==> src/rtl/fd_sequencer_if.sv <==
// Handshake and index/write bus between the FAST address generator, the sequencer and the
// comparison datapath.
interface fd_sequencer_if #(
  parameter int unsigned ADDR_W = 15,
  parameter int unsigned IDX_W  = 5
) ();
  logic              start;
  logic [ADDR_W-1:0] refAddr;
  logic              abort;
  logic              ready;
  logic              busy;
  logic [ADDR_W-1:0] curAddr;
  logic [IDX_W-1:0]  adjNumber;
  logic              adjValid;
  logic [IDX_W-1:0]  regAddr;
  logic              regWe;
  logic              readen;

  modport master (
    output start, refAddr, abort,
    input  ready, busy, curAddr, adjNumber, adjValid, regAddr, regWe, readen
  );

  modport slave (
    input  start, refAddr, abort,
    output ready, busy, curAddr, adjNumber, adjValid, regAddr, regWe, readen
  );
endinterface

==> src/rtl/fd_sequencer.sv <==
// FAST address/index sequencer: issues centre + circle indices, echoes them as register-file
// writes LAT cycles later and pulses readen once every sample has been written.
module fd_sequencer #(
  parameter int unsigned NPTS   = 16,
  parameter int unsigned LAT    = 2,   // legal range 1..8
  parameter int unsigned IDX_W  = 5,
  parameter int unsigned ADDR_W = 15
) (
  input  logic          clock,
  input  logic          nReset,
  fd_sequencer_if.slave bus
);

  typedef enum logic [1:0] {StIdle, StIssue, StDrain, StDone} state_e;

  localparam logic [IDX_W-1:0] LastIdx = IDX_W'(NPTS);

  state_e            state_q, state_d;
  logic [ADDR_W-1:0] cur_addr_q, cur_addr_d;
  logic [IDX_W-1:0]  adj_num_q, adj_num_d;
  logic              adj_valid_q, adj_valid_d;
  logic              readen_q, readen_d;

  // Write pipeline: stage LAT-1 drives regWe/regAddr directly.
  logic [LAT-1:0]    pv_q, pv_d;
  logic [IDX_W-1:0]  pi_q [LAT];
  logic [IDX_W-1:0]  pi_d [LAT];

  logic accept;
  logic flush;
  logic last_write;

  assign accept     = (state_q == StIdle) && bus.start && !bus.abort;
  assign flush      = (state_q != StIdle) && bus.abort;
  assign last_write = pv_q[LAT-1] && (pi_q[LAT-1] == LastIdx);

  always_comb begin
    state_d     = state_q;
    cur_addr_d  = cur_addr_q;
    adj_num_d   = adj_num_q;
    adj_valid_d = 1'b0;
    readen_d    = 1'b0;

    unique case (state_q)
      StIdle: begin
        if (accept) begin
          state_d     = StIssue;
          cur_addr_d  = bus.refAddr;
          adj_num_d   = '0;
          adj_valid_d = 1'b1;
        end
      end
      StIssue: begin
        if (adj_num_q == LastIdx) begin
          state_d = StDrain;
        end else begin
          adj_num_d   = adj_num_q + 1'b1;
          adj_valid_d = 1'b1;
        end
      end
      StDrain: begin
        if (last_write) begin
          state_d  = StDone;
          readen_d = 1'b1;
        end
      end
      StDone: begin
        state_d = StIdle;
      end
      default: begin
        state_d = StIdle;
      end
    endcase

    // Abort overrides everything; adjNumber keeps the last index actually issued.
    if (flush) begin
      state_d     = StIdle;
      adj_num_d   = adj_num_q;
      adj_valid_d = 1'b0;
      readen_d    = 1'b0;
    end
  end

  always_comb begin
    pv_d[0] = adj_valid_q;
    pi_d[0] = adj_valid_q ? adj_num_q : pi_q[0];
    for (int i = 1; i < LAT; i++) begin
      pv_d[i] = pv_q[i-1];
      pi_d[i] = pv_q[i-1] ? pi_q[i-1] : pi_q[i];
    end
    // Indices only move with a valid bit, so regAddr holds while regWe is low.
    if (flush) begin
      pv_d = '0;
      for (int i = 0; i < LAT; i++) begin
        pi_d[i] = pi_q[i];
      end
    end
  end

  always_ff @(posedge clock or negedge nReset) begin
    if (!nReset) begin
      state_q     <= StIdle;
      cur_addr_q  <= '0;
      adj_num_q   <= '0;
      adj_valid_q <= 1'b0;
      readen_q    <= 1'b0;
      pv_q        <= '0;
      for (int i = 0; i < LAT; i++) begin
        pi_q[i] <= '0;
      end
    end else begin
      state_q     <= state_d;
      cur_addr_q  <= cur_addr_d;
      adj_num_q   <= adj_num_d;
      adj_valid_q <= adj_valid_d;
      readen_q    <= readen_d;
      pv_q        <= pv_d;
      for (int i = 0; i < LAT; i++) begin
        pi_q[i] <= pi_d[i];
      end
    end
  end

  assign bus.ready     = (state_q == StIdle);
  assign bus.busy      = (state_q != StIdle);
  assign bus.curAddr   = cur_addr_q;
  assign bus.adjNumber = adj_num_q;
  assign bus.adjValid  = adj_valid_q;
  assign bus.regAddr   = pi_q[LAT-1];
  assign bus.regWe     = pv_q[LAT-1];
  assign bus.readen    = readen_q;

endmodule
==> src/flat_wrapper.sv <==
// flat-port wrapper written by rule: the top's interface ports become plain ports
module fd_sequencer_flat 
#(
  parameter int unsigned NPTS   = 16,
  parameter int unsigned LAT    = 2,                      
  parameter int unsigned IDX_W  = 5,
  parameter int unsigned ADDR_W = 15
)
  (clock, nReset, bus_start, bus_refAddr, bus_abort, bus_ready, bus_busy, bus_curAddr, bus_adjNumber, bus_adjValid, bus_regAddr, bus_regWe, bus_readen);
  fd_sequencer_if #(.ADDR_W(ADDR_W), .IDX_W(IDX_W)) bus_i ();
  input  logic clock;
  input  logic nReset;
  input wire logic [$bits(bus_i.start)-1:0] bus_start;
  input wire logic [$bits(bus_i.refAddr)-1:0] bus_refAddr;
  input wire logic [$bits(bus_i.abort)-1:0] bus_abort;
  output wire logic [$bits(bus_i.ready)-1:0] bus_ready;
  output wire logic [$bits(bus_i.busy)-1:0] bus_busy;
  output wire logic [$bits(bus_i.curAddr)-1:0] bus_curAddr;
  output wire logic [$bits(bus_i.adjNumber)-1:0] bus_adjNumber;
  output wire logic [$bits(bus_i.adjValid)-1:0] bus_adjValid;
  output wire logic [$bits(bus_i.regAddr)-1:0] bus_regAddr;
  output wire logic [$bits(bus_i.regWe)-1:0] bus_regWe;
  output wire logic [$bits(bus_i.readen)-1:0] bus_readen;
  assign bus_i.start = bus_start;
  assign bus_i.refAddr = bus_refAddr;
  assign bus_i.abort = bus_abort;
  assign bus_ready = bus_i.ready;
  assign bus_busy = bus_i.busy;
  assign bus_curAddr = bus_i.curAddr;
  assign bus_adjNumber = bus_i.adjNumber;
  assign bus_adjValid = bus_i.adjValid;
  assign bus_regAddr = bus_i.regAddr;
  assign bus_regWe = bus_i.regWe;
  assign bus_readen = bus_i.readen;
  fd_sequencer #(.NPTS(NPTS), .LAT(LAT), .IDX_W(IDX_W), .ADDR_W(ADDR_W)) u_core (.clock(clock), .nReset(nReset), .bus(bus_i));
endmodule
==> config.mk <==
export PLATFORM = ihp-sg13g2
export DESIGN_NAME = fd_sequencer_flat
export DESIGN_NICKNAME = d
export VERILOG_FILES = /design/src/rtl/fd_sequencer_if.sv /design/src/rtl/fd_sequencer.sv /design/src/flat_wrapper.sv
export SDC_FILE = /design/constraint.sdc
export NUM_CORES = 1
export LEC_CHECK = 0
export BUFFER_PORTS_ARGS = -buffer_cell sg13g2_buf_2
export CAP_MARGIN = 10
export CORE_ASPECT_RATIO = 1.1
export CORE_UTILIZATION = 46
export DETAILED_ROUTE_END_ITERATION = 8
export GPL_TIMING_DRIVEN = 0
export HOLD_SLACK_MARGIN = 0.06
export PLACE_DENSITY = 0.76
export SLEW_MARGIN = 30
export SYNTH_ARGS = -nofsm -noshare
export SYNTH_HDL_FRONTEND = slang
export SYNTH_SLANG_ARGS = --single-unit
==> constraint.sdc <==
create_clock -name clock -period 0.95 [get_ports clock]
set_input_delay 0 -clock clock [delete_from_list [all_inputs] [get_ports clock]]
set_output_delay 0 -clock clock [all_outputs]
set_load 0.005 [all_outputs]
==> results of run 1 <==
-- flip-flops by register name, indices dropped and copies added, names as in the netlist --
register / count
u_core.bus.adjValid: 1
u_core.bus.curAddr: 15
u_core.bus.regAddr: 5
u_core.pi_q: 5
u_core.state_q: 2
u_core.pv_q: 2
u_core.bus.adjNumber: 5
u_core.bus.readen: 1
-- worst paths after layout --
kind | endpoint | startpoint
min in group clock | u_core.pv_q[1]$_DFF_PN0_ | bus_abort
worst max-delay path | u_core.bus.curAddr[13]$_DFFE_PN0P_ | u_core.state_q[0]$_DFFE_PN0P_
worst min-delay path | u_core.pi_q[6]$_DFFE_PN0P_ | nReset
worst min register to register | u_core.bus.curAddr[13]$_DFFE_PN0P_ | u_core.bus.curAddr[13]$_DFFE_PN0P_
max in group asynchronous | u_core.bus.curAddr[13]$_DFFE_PN0P_ | nReset
worst max register to register | u_core.bus.curAddr[13]$_DFFE_PN0P_ | u_core.state_q[0]$_DFFE_PN0P_
-- critical path: stages, from the launching register on --
cell and delay (ns):
dfrbpq_2 0.19, or2_2 0.16, inv_4 0.04, nand2_2 0.05, or2_1 0.12, buf_8 0.08, buf_16 0.07, buf_2 0.08
mux2_1 0.12
-- layer usage --
metal   wire (µm)  vias to the layer above  GRT usage  part of all wire
Metal1          -                      669          -                 -
Metal2       3510                      563      0.178              0.58
Metal3       2290                       32     0.0845              0.38
Metal4        236                        0          0             0.039
Metal5          0                        -          0                 0
-- cell usage in the layout (no fill, tap or decap), types with 3 or more instances in the layout --
cell type and n:
mux2_1 19, o21ai_1 3, nor2b_2 3, dfrbpq_2 6
nand2_1 3, nand3_1 4, buf_1 37, nand2_2 4
dlygate4sd3_1 17, inv_1 6, buf_2 51, mux2_2 6
nor2b_1 3, dfrbpq_1 30, a21o_1 3, nor2_1 7
buf_4 10
-- power breakdown --
group / internal (mW) / total, mW / switching, mW
Sequential: 2.52 / 2.69 / 0.168
Clock: 0.360 / 0.706 / 0.347
Combinational: 0.577 / 0.912 / 0.335
Total: 3.46 / 4.31 / 0.850
-- cells by family (layout without fill, tap and decap cells) --
logic type | after synthesis | count (layout) | synth area share
AOI/OAI and AO/OA | 8 | 8 | 0.0298
and+or+nand+nor | 38 | 38 | 0.125
xor gates and xnor gates | 1 | 1 | 0.00518
buffers and inverters | 10 | 126 | 0.0453
muxes | 25 | 25 | 0.166
DFF | 36 | 36 | 0.629
-- per-stage QoR --
step / setup slack (ns) / power (mW) / util
final: -0.0800 / 4.31 / 0.689
after detailed placement: -0.273 / 3.42 / 0.562
after CTS: -0.0599 / 4.21 / 0.670
after global routing: -0.168 / 4.48 / 0.689
after global placement: -0.0484 / 3.37 / 0.552
after floorplan: 0.00385 / 3.04 / -
-- layout make-up --
type                            instances  area [µm²]
Sequential cell                        36        1770
Timing Repair Buffer                  103        1060
Clock inverter                          4        21.8
Multi-Input combinational cell         72         931
Buffer                                  7         105
Fill cell                             244        1830
Clock buffer                            9         131
Inverter                                3        21.8
-- what timing repair did --
action,4_1_cts,5_1_grt
hold buffers,17,0
pin swaps,6,8
endpoints found under the hold margin,19,0
setup endpoints to repair,13,32
gates resized for setup,12,9
gates cloned,0,0
setup buffers,20,12
==> flow_metrics.env, run 1 <==
export IMPL_grt_pass1_wl_um=8570
export IMPL_setup_viol_count_final=21
export IMPL_syn_area_mm2=0.00280
export IMPL_post_route_period_util=1.08
export IMPL_clk_latency_ns=0.21
export IMPL_synth_cell_types=26
export IMPL_layout_setup_ws_ns=-0.0800
export IMPL_synth_most_common_cell="dfrbpq_1"
export IMPL_die_y_um=117
export IMPL_synth_main_ff_cell="dfrbpq_1"
export IMPL_detail_route_iter0_violations=91
export IMPL_arrival_ns=1.13
export IMPL_final_nets=251
export IMPL_core_mm2=0.00587
export IMPL_syn_nets=137
export IMPL_cts_clk_slew_worst_paths_ns=0.04
export IMPL_syn2layout_area_growth_pct=44.1
export IMPL_wl_per_cell_um=25.8
export IMPL_slew_headroom=0.907
export IMPL_grt_max_degree=9
export IMPL_clock_path_buffers=2
export IMPL_synth_area_leaders="dfrbpq_1 (63%), mux2_1 (12%), mux2_2 (4.3%)"
export IMPL_fanout_violations=0
export IMPL_yosysSeqAreaShare=0.629
export IMPL_hold_viol_final=0
export IMPL_syn_area_per_cell_um2=23.8
export IMPL_ys_warnings_count=1
export IMPL_power_leakage_nw=152
export IMPL_synth_top_area_cell="dfrbpq_1"
export IMPL_finalMaxSlewViolations=0
export IMPL_skew_ns=0.00488
export IMPL_nWellTaps=0
export IMPL_initial_core_util=0.478
export IMPL_critPathKind="register to register"
export IMPL_rows=21
export IMPL_tritoncts="built"
export IMPL_period_minus_slack_ns=1.03
export IMPL_r2r_setup_slack_ns=-0.08
export IMPL_ios=49
export IMPL_grt_pass1_vias=1282
export IMPL_setup_worst_path_start_class="register"
export IMPL_place_hpwl_um=3940
export IMPL_n_antenna_cell=0
export IMPL_dieArea_mm2=0.0128
export IMPL_postLayoutCellArea_mm2=0.00404
export IMPL_required_ns=1.05
export IMPL_vias=1264
export IMPL_cp_max_fo=2
export IMPL_place_congestion=0.527
export IMPL_timing_fmax_ghz=0.971
export IMPL_io_buffers=48
export IMPL_dr_pass1_iters=4
export IMPL_whs_ns=0.102
export IMPL_cts_buffers=9
export IMPL_tightest_slew_ns=0.232
export IMPL_finalNonFillerCells=234
export IMPL_tns_ns=-1.07
export IMPL_ir_drop_uv=5750
export IMPL_grt_overflow=0
export IMPL_holdCritPathClass="primary input to async pin"
export IMPL_drc=0
export IMPL_reg2reg_depth=8
export IMPL_synth_seq_cells=36
export IMPL_critPathCaptureType="register"
export IMPL_rsz0062_at_grt="yes"
export IMPL_track_usage=0.0623
export IMPL_clock_root_buffer="buf_4"
export IMPL_ys_top_cells_by_count="dfrbpq_1 (36), mux2_1 (19), nor2_1 (8)"
export IMPL_antenna_found_initial=0
export IMPL_violations="negative setup slack"
export IMPL_ant_nets=0
export IMPL_vias_per_cell=5.40
export IMPL_synth_cells=118
export IMPL_cts_sinks=36
export IMPL_dp_cells=174
export IMPL_cellPowerDensity_mw_per_mm2=1070
export IMPL_drv_cap=0
export IMPL_status="finished, violations left"
export IMPL_wl_um=6040
export IMPL_yosysTopAreaCellShare=0.629
export IMPL_die_x_um=109
export IMPL_drive_gt1_frac=0.372
export IMPL_htree_levels=3
export IMPL_placed_cell_area_mm2=0.00330
No activity file was read; power rests on OpenSTA's default activity.
==> inputs of run 2 (changes only) <==
- CORE_MARGIN: default -> 20
==> run 2 against run 1 <==
  * The run still ends with negative setup slack unresolved
  * Via count decreased by 3.8%
  * Non-clock buffer count down 12
  * Clock power hardly changed
  * Die area up 9.0%
  * Combinational power shrank 5.7%
  * Register-to-register slack better by 0.02 ns
  * Global-route usage shrank 0.19 points
  * Routed wire length decreased by 1.0%
  * Utilization is 1.5 points higher
  * Critical path type unchanged
  * Largest cell class unchanged
==> flow_metrics.env, run 2 (synthesis results as in run 1) <==
export IMPL_place_hpwl_um=4000
export IMPL_io_buffers=48
export IMPL_swShare=0.193
export IMPL_grt_max_degree=9
export IMPL_r2r_setup_slack_ns=-0.06
export IMPL_final_util=0.703
export IMPL_finalNonFillerCells=222
export IMPL_slew_headroom=0.912
export IMPL_ir_drop_uv=8790
export IMPL_timing_fmax_ghz=0.987
export IMPL_ios=49
export IMPL_grt_pass1_vias=1213
export IMPL_p_sw_mw=0.819
export IMPL_setup_viol_count_final=17
export IMPL_tritoncts="built"
export IMPL_final_nets=239
export IMPL_r2r_start="u_core.state_q[0]$_DFFE_PN0P_"
export IMPL_drc=0
export IMPL_detail_route_iter0_violations=76
export IMPL_clock_path_buffers=2
export IMPL_nWellTaps=0
export IMPL_core_mm2=0.00559
export IMPL_vias_per_cell=5.48
export IMPL_skew_ns=0.00782
export IMPL_drt_metal2_wl_um=3530
export IMPL_tightest_slew_ns=0.220
export IMPL_antenna_found_initial=0
export IMPL_critPathCaptureType="register"
export IMPL_dr_pass1_iters=4
export IMPL_startpoint="u_core.state_q[0]$_DFFE_PN0P_"
export IMPL_seqPwrFrac=0.630
export IMPL_internal_power_mw=3.42
export IMPL_post_route_period_util=1.07
export IMPL_status="finished, violations left"
export IMPL_grt_pass1_wl_um=8600
export IMPL_final_cell_mix="buf_2 (52), dfrbpq_1 (30), buf_1 (27)"
export IMPL_vias=1216
export IMPL_critPathBufInv=3
export IMPL_drive_gt1_frac=0.387
export IMPL_grt_overflow=0
export IMPL_whs_ns=0.108
export IMPL_track_usage=0.0604
export IMPL_cellPowerDensity_mw_per_mm2=1080
export IMPL_wl_per_cell_um=26.9
export IMPL_cp_max_fo=8
export IMPL_cts_clk_slew_worst_paths_ns=0.04
export IMPL_required_ns=1.05
export IMPL_fill_cells=230
export IMPL_place_congestion=0.510
export IMPL_postLayoutCellArea_mm2=0.00393
export IMPL_drv_cap=0
export IMPL_die_y_um=122
export IMPL_p_comb_frac=0.203
export IMPL_final_common_cell="buf_2"
export IMPL_clock_root_buffer="buf_4"
export IMPL_fanout_violations=0
export IMPL_power_frac_clock=0.167
export IMPL_setup_worst_path_start_class="register"
export IMPL_period_minus_slack_ns=1.01
export IMPL_slowest_stage="dfrbpq_2"
export IMPL_initial_core_util=0.502
export IMPL_critical_path_endpoint="u_core.bus.curAddr[8]$_DFFE_PN0P_"
export IMPL_n_antenna_cell=0
export IMPL_cts_buffers=9
export IMPL_arrival_ns=1.12
export IMPL_violations="negative setup slack"
export IMPL_wl_um=5980
export IMPL_finalMaxSlewViolations=0
export IMPL_r2r_end="u_core.bus.curAddr[8]$_DFFE_PN0P_"
export IMPL_rows=20
export IMPL_reg2reg_depth=7
export IMPL_ant_nets=0
export IMPL_post_place_ws_ns=-0.290
export IMPL_route_metal3_wl_um=2290
export IMPL_rsz0062_at_grt="yes"
export IMPL_holdCritPathClass="primary input to register"
export IMPL_dp_cells=173
export IMPL_dr_wl_metal4_um=160
export IMPL_slowest_delay_ns=0.19
export IMPL_cp_depth=7
export IMPL_dieArea_mm2=0.0139
export IMPL_crit_family="simple AND/OR/NAND/NOR gates"
export IMPL_power_leakage_nw=139
export IMPL_largest_reg_flops=15
export IMPL_cp_cell_sequence="or2_2 > inv_4 > nand2_2 > or2_2 > buf_16 > buf_16 > mux2_1"
export IMPL_layout_setup_ws_ns=-0.0630
export IMPL_die_x_um=114
export IMPL_htree_levels=3
export IMPL_critPathKind="register to register"
export IMPL_clk_latency_ns=0.23
export IMPL_syn2layout_area_growth_pct=40.2
export IMPL_cts_sinks=36
export IMPL_hold_viol_final=0
export IMPL_placed_cell_area_mm2=0.00329
-- run 2: worst min path at each step --
stage	cells after the start	start	end	slack, ns
final	3	bus_abort	u_core.bus.adjNumber[4]$_DFFE_PN0P_	0.11
after global routing	3	bus_abort	u_core.bus.adjNumber[4]$_DFFE_PN0P_	0.1
after CTS	3	bus_abort	u_core.bus.adjNumber[4]$_DFFE_PN0P_	0.07
after detailed placement	2	bus_refAddr[9]	u_core.bus.curAddr[9]$_DFFE_PN0P_	0.20
after global placement	2	bus_abort	u_core.state_q[0]$_DFFE_PN0P_	0.19
after floorplan	1	bus_abort	u_core.state_q[0]$_DFFE_PN0P_	0.05
-- run 2: what timing repair did --
| action | 4_1_cts | 5_1_grt |
|---|---|---|
| gates resized for setup | 11 | 9 |
| hold endpoints to repair | 19 | 0 |
| gates cloned | 0 | 0 |
| setup endpoints to repair | 19 | 33 |
| pin swaps | 5 | 6 |
| setup buffers | 10 | 11 |
| hold buffers | 16 | 0 |
-- run 2: metal layers --
layer   GRT usage  share of wire  vias to the layer above
Metal4          0          0.027                        0
Metal1          -              -                      641
Metal3     0.0850           0.38                       28
Metal2      0.167           0.59                      547
Metal5          0              0                        -
-- run 2: worst register-to-register path: cells and delay by family (launching register included) --
family	cells	stage delay [ns]
flip-flops	1	0.19
AND/OR/NAND/NOR	3	0.37
multiplexers	1	0.13
buffers and inverters	3	0.20
-- run 2: final cells by class --
class	instances	area [µm²]	share of cell area
timing repair buffer	92	962	0.245
multi-input combinational	72	938	0.239
clock buffer	9	131	0.0332
buffer	6	81.6	0.0208
clock inverter	4	21.8	0.00554
inverter	3	21.8	0.00554
sequential	36	1770	0.452
-- run 2: power by group through the flow --
stage               Clock (mW)  Sequential (mW)  Combinational (mW)
floorplan                    0             2.67               0.376
global placement             0             2.69               0.679
detailed placement           0             2.70               0.718
CTS                      0.722             2.68               0.800
global route             0.787             2.70               0.930
finish                   0.709             2.67               0.860
-- run 2: stage by stage --
| stage | setup TNS (ns) | power [mW] |
|---|---|---|
| after floorplan | 0 | 3.04 |
| after global placement | -0.565 | 3.37 |
| after detailed placement | -2.66 | 3.42 |
| after CTS | -0.749 | 4.20 |
| after global routing | -1.66 | 4.42 |
| final | -0.818 | 4.24 |
==> inputs of run 3 (changes only) <==
- PLACE_DENSITY: 0.76 -> 0.86
==> run 3 against run 2 <==
  * Die area unchanged
  * Critical path depth unchanged
  * Highest routed layer unchanged
  * Setup slack got worse by 0.018 ns
  * Non-clock buffer count rose by 9
  * First-iteration DRC count down 7.9%
  * The flow still finishes with violations (negative setup slack)
  * Final cell count grew 4.1%
  * Via count increased by 9.5%
  * Routed wire length increased by 8.9%
  * Sequential share of layout area fell by 0.78 points
  * Power rose by 1.9%
==> flow_metrics.env, run 3 (synthesis results as in run 1) <==
export IMPL_cts_clk_slew_worst_paths_ns=0.04
export IMPL_n_antenna_cell=0
export IMPL_slowest_stage="dfrbpq_2"
export IMPL_required_ns=1.04
export IMPL_die_y_um=122
export IMPL_largest_reg_flops=15
export IMPL_tightest_slew_ns=0.227
export IMPL_placed_cell_area_mm2=0.00330
export IMPL_postLayoutCellArea_mm2=0.00400
export IMPL_place_hpwl_um=4280
export IMPL_cp_max_fo=8
export IMPL_antenna_found_initial=0
export IMPL_setup_viol_count_final=18
export IMPL_clock_root_buffer="buf_4"
export IMPL_core_mm2=0.00559
export IMPL_drt_metal2_wl_um=3900
export IMPL_status="finished, violations left"
export IMPL_dr_max_layer_used="Metal4"
export IMPL_detail_route_iter0_violations=70
export IMPL_critPathKind="register to register"
export IMPL_ant_nets=0
export IMPL_fanout_violations=0
export IMPL_slowest_delay_ns=0.19
export IMPL_clock_path_buffers=2
export IMPL_final_cell_mix="buf_2 (51), buf_1 (36), dfrbpq_1 (30)"
export IMPL_track_usage=0.0612
export IMPL_grt_overflow=0
export IMPL_io_buffers=48
export IMPL_final_common_cell="buf_2"
export IMPL_initial_core_util=0.502
export IMPL_cp_cell_sequence="or2_2 > inv_4 > nand2_2 > or2_2 > buf_16 > buf_16 > mux2_1"
export IMPL_rsz0062_at_grt="yes"
export IMPL_die_x_um=114
export IMPL_tritoncts="built"
export IMPL_dieArea_mm2=0.0139
export IMPL_clk_latency_ns=0.21
export IMPL_cts_sinks=36
export IMPL_dr_pass1_iters=4
export IMPL_ios=49
export IMPL_final_nets=248
export IMPL_syn2layout_area_growth_pct=42.7
export IMPL_drc=0
export IMPL_skew_ns=0.00477
export IMPL_reg2reg_depth=7
export IMPL_route_metal3_wl_um=2460
export IMPL_hold_viol_final=0
export IMPL_arrival_ns=1.12
export IMPL_slew_headroom=0.909
export IMPL_period_minus_slack_ns=1.03
export IMPL_vias=1331
export IMPL_ir_drop_uv=7060
export IMPL_whs_ns=0.108
export IMPL_cts_buffers=9
export IMPL_power_leakage_nw=137
export IMPL_finalMaxSlewViolations=0
export IMPL_grt_pass1_wl_um=9140
export IMPL_dr_wl_metal4_um=152
export IMPL_post_route_period_util=1.09
export IMPL_fin_total_pwr_mw=4.32
export IMPL_rows=20
export IMPL_timing_fmax_ghz=0.970
export IMPL_wl_um=6510
export IMPL_grt_pass1_vias=1304
export IMPL_nWellTaps=0
export IMPL_layout_setup_ws_ns=-0.0813
export IMPL_grt_max_degree=9
export IMPL_critPathCaptureType="register"
export IMPL_violations="negative setup slack"
export IMPL_fill_cells=223
export IMPL_setup_worst_path_start_class="register"
export IMPL_post_place_ws_ns=-0.287
export IMPL_wl_per_cell_um=28.2
export IMPL_drive_gt1_frac=0.372
export IMPL_cellPowerDensity_mw_per_mm2=1080
export IMPL_place_congestion=0.499
export IMPL_htree_levels=3
export IMPL_drv_cap=0
export IMPL_holdCritPathClass="primary input to async pin"
export IMPL_vias_per_cell=5.76
-- run 3: cell count changes in the layout (fill, tap and decap cells not counted) --
cell and delta:
buf_1 +9, buf_2 -1, dlygate4sd3_1 +1, nand2_1 -1
nand2_2 +1, nor2_1 -1, nor2_2 +1, nor4_1 +1
nor4_2 -1
-- run 3: timing repair --
| item | 4_1_cts | 5_1_grt |
|---|---|---|
| setup endpoints to repair | 19 | 32 |
| resized for setup | 11 | 11 |
| hold endpoints to repair | 18 | 0 |
| pin swaps | 6 | 5 |
| hold buffers | 17 | 0 |
| setup buffers | 16 | 15 |
-- run 3: path summary, 6_finish.rpt --
| path | start | to | slack, ns |
|---|---|---|---|
| max | u_core.state_q[0]$_DFFE_PN0P_ | u_core.bus.curAddr[12]$_DFFE_PN0P_ | -0.08 |
| min | nReset | u_core.pi_q[5]$_DFFE_PN0P_ | 0.11 |
| max reg2reg | u_core.state_q[0]$_DFFE_PN0P_ | u_core.bus.curAddr[12]$_DFFE_PN0P_ | -0.08 |
| min reg2reg | u_core.bus.curAddr[0]$_DFFE_PN0P_ | u_core.bus.curAddr[0]$_DFFE_PN0P_ | 0.32 |
| max in group asynchronous | nReset | u_core.bus.regAddr[1]$_DFFE_PN0P_ | 0.28 |
| min in group clock | bus_abort | u_core.bus.adjNumber[4]$_DFFE_PN0P_ | 0.13 |
-- run 3: stage by stage --
| stage | setup TNS, ns | std cells | util |
|---|---|---|---|
| after floorplan | 0 | 118 | - |
| after global placement | -0.522 | 166 | 0.580 |
| after detailed placement | -2.51 | 174 | 0.590 |
| after CTS | -0.672 | 219 | 0.696 |
| after global routing | -1.75 | 231 | 0.716 |
| final | -1.03 | 231 | 0.716 |
-- run 3: critical path: cells and delay by family (launching register included) --
family | cells | cell delay (ns)
and+or+nand+nor | 3 | 0.38
DFF | 1 | 0.19
buffers and inverters | 3 | 0.20
muxes | 1 | 0.14
-- run 3: per-layer routing --
layer / GRT usage / vias to the layer above
Metal3: 0.0807 / 40
Metal5: 0 / -
Metal1: - / 658
Metal4: 0 / 0
Metal2: 0.176 / 633
-- run 3: cell type report --
cell class | instances | area (µm²) | area share
plain buffers | 6 | 81.6 | 0.0204
clock buffers | 9 | 131 | 0.0327
clock inverters | 4 | 21.8 | 0.00544
inverters | 3 | 21.8 | 0.00544
multi-input cells | 72 | 934 | 0.234
flip-flops and latches | 36 | 1770 | 0.444
repair buffers | 101 | 1030 | 0.259
-- run 3: report_power, final --
part	internal, mW	switching, mW	total, mW
clock	0.360	0.367	0.727
combinational	0.556	0.353	0.909
sequential	2.52	0.162	2.68
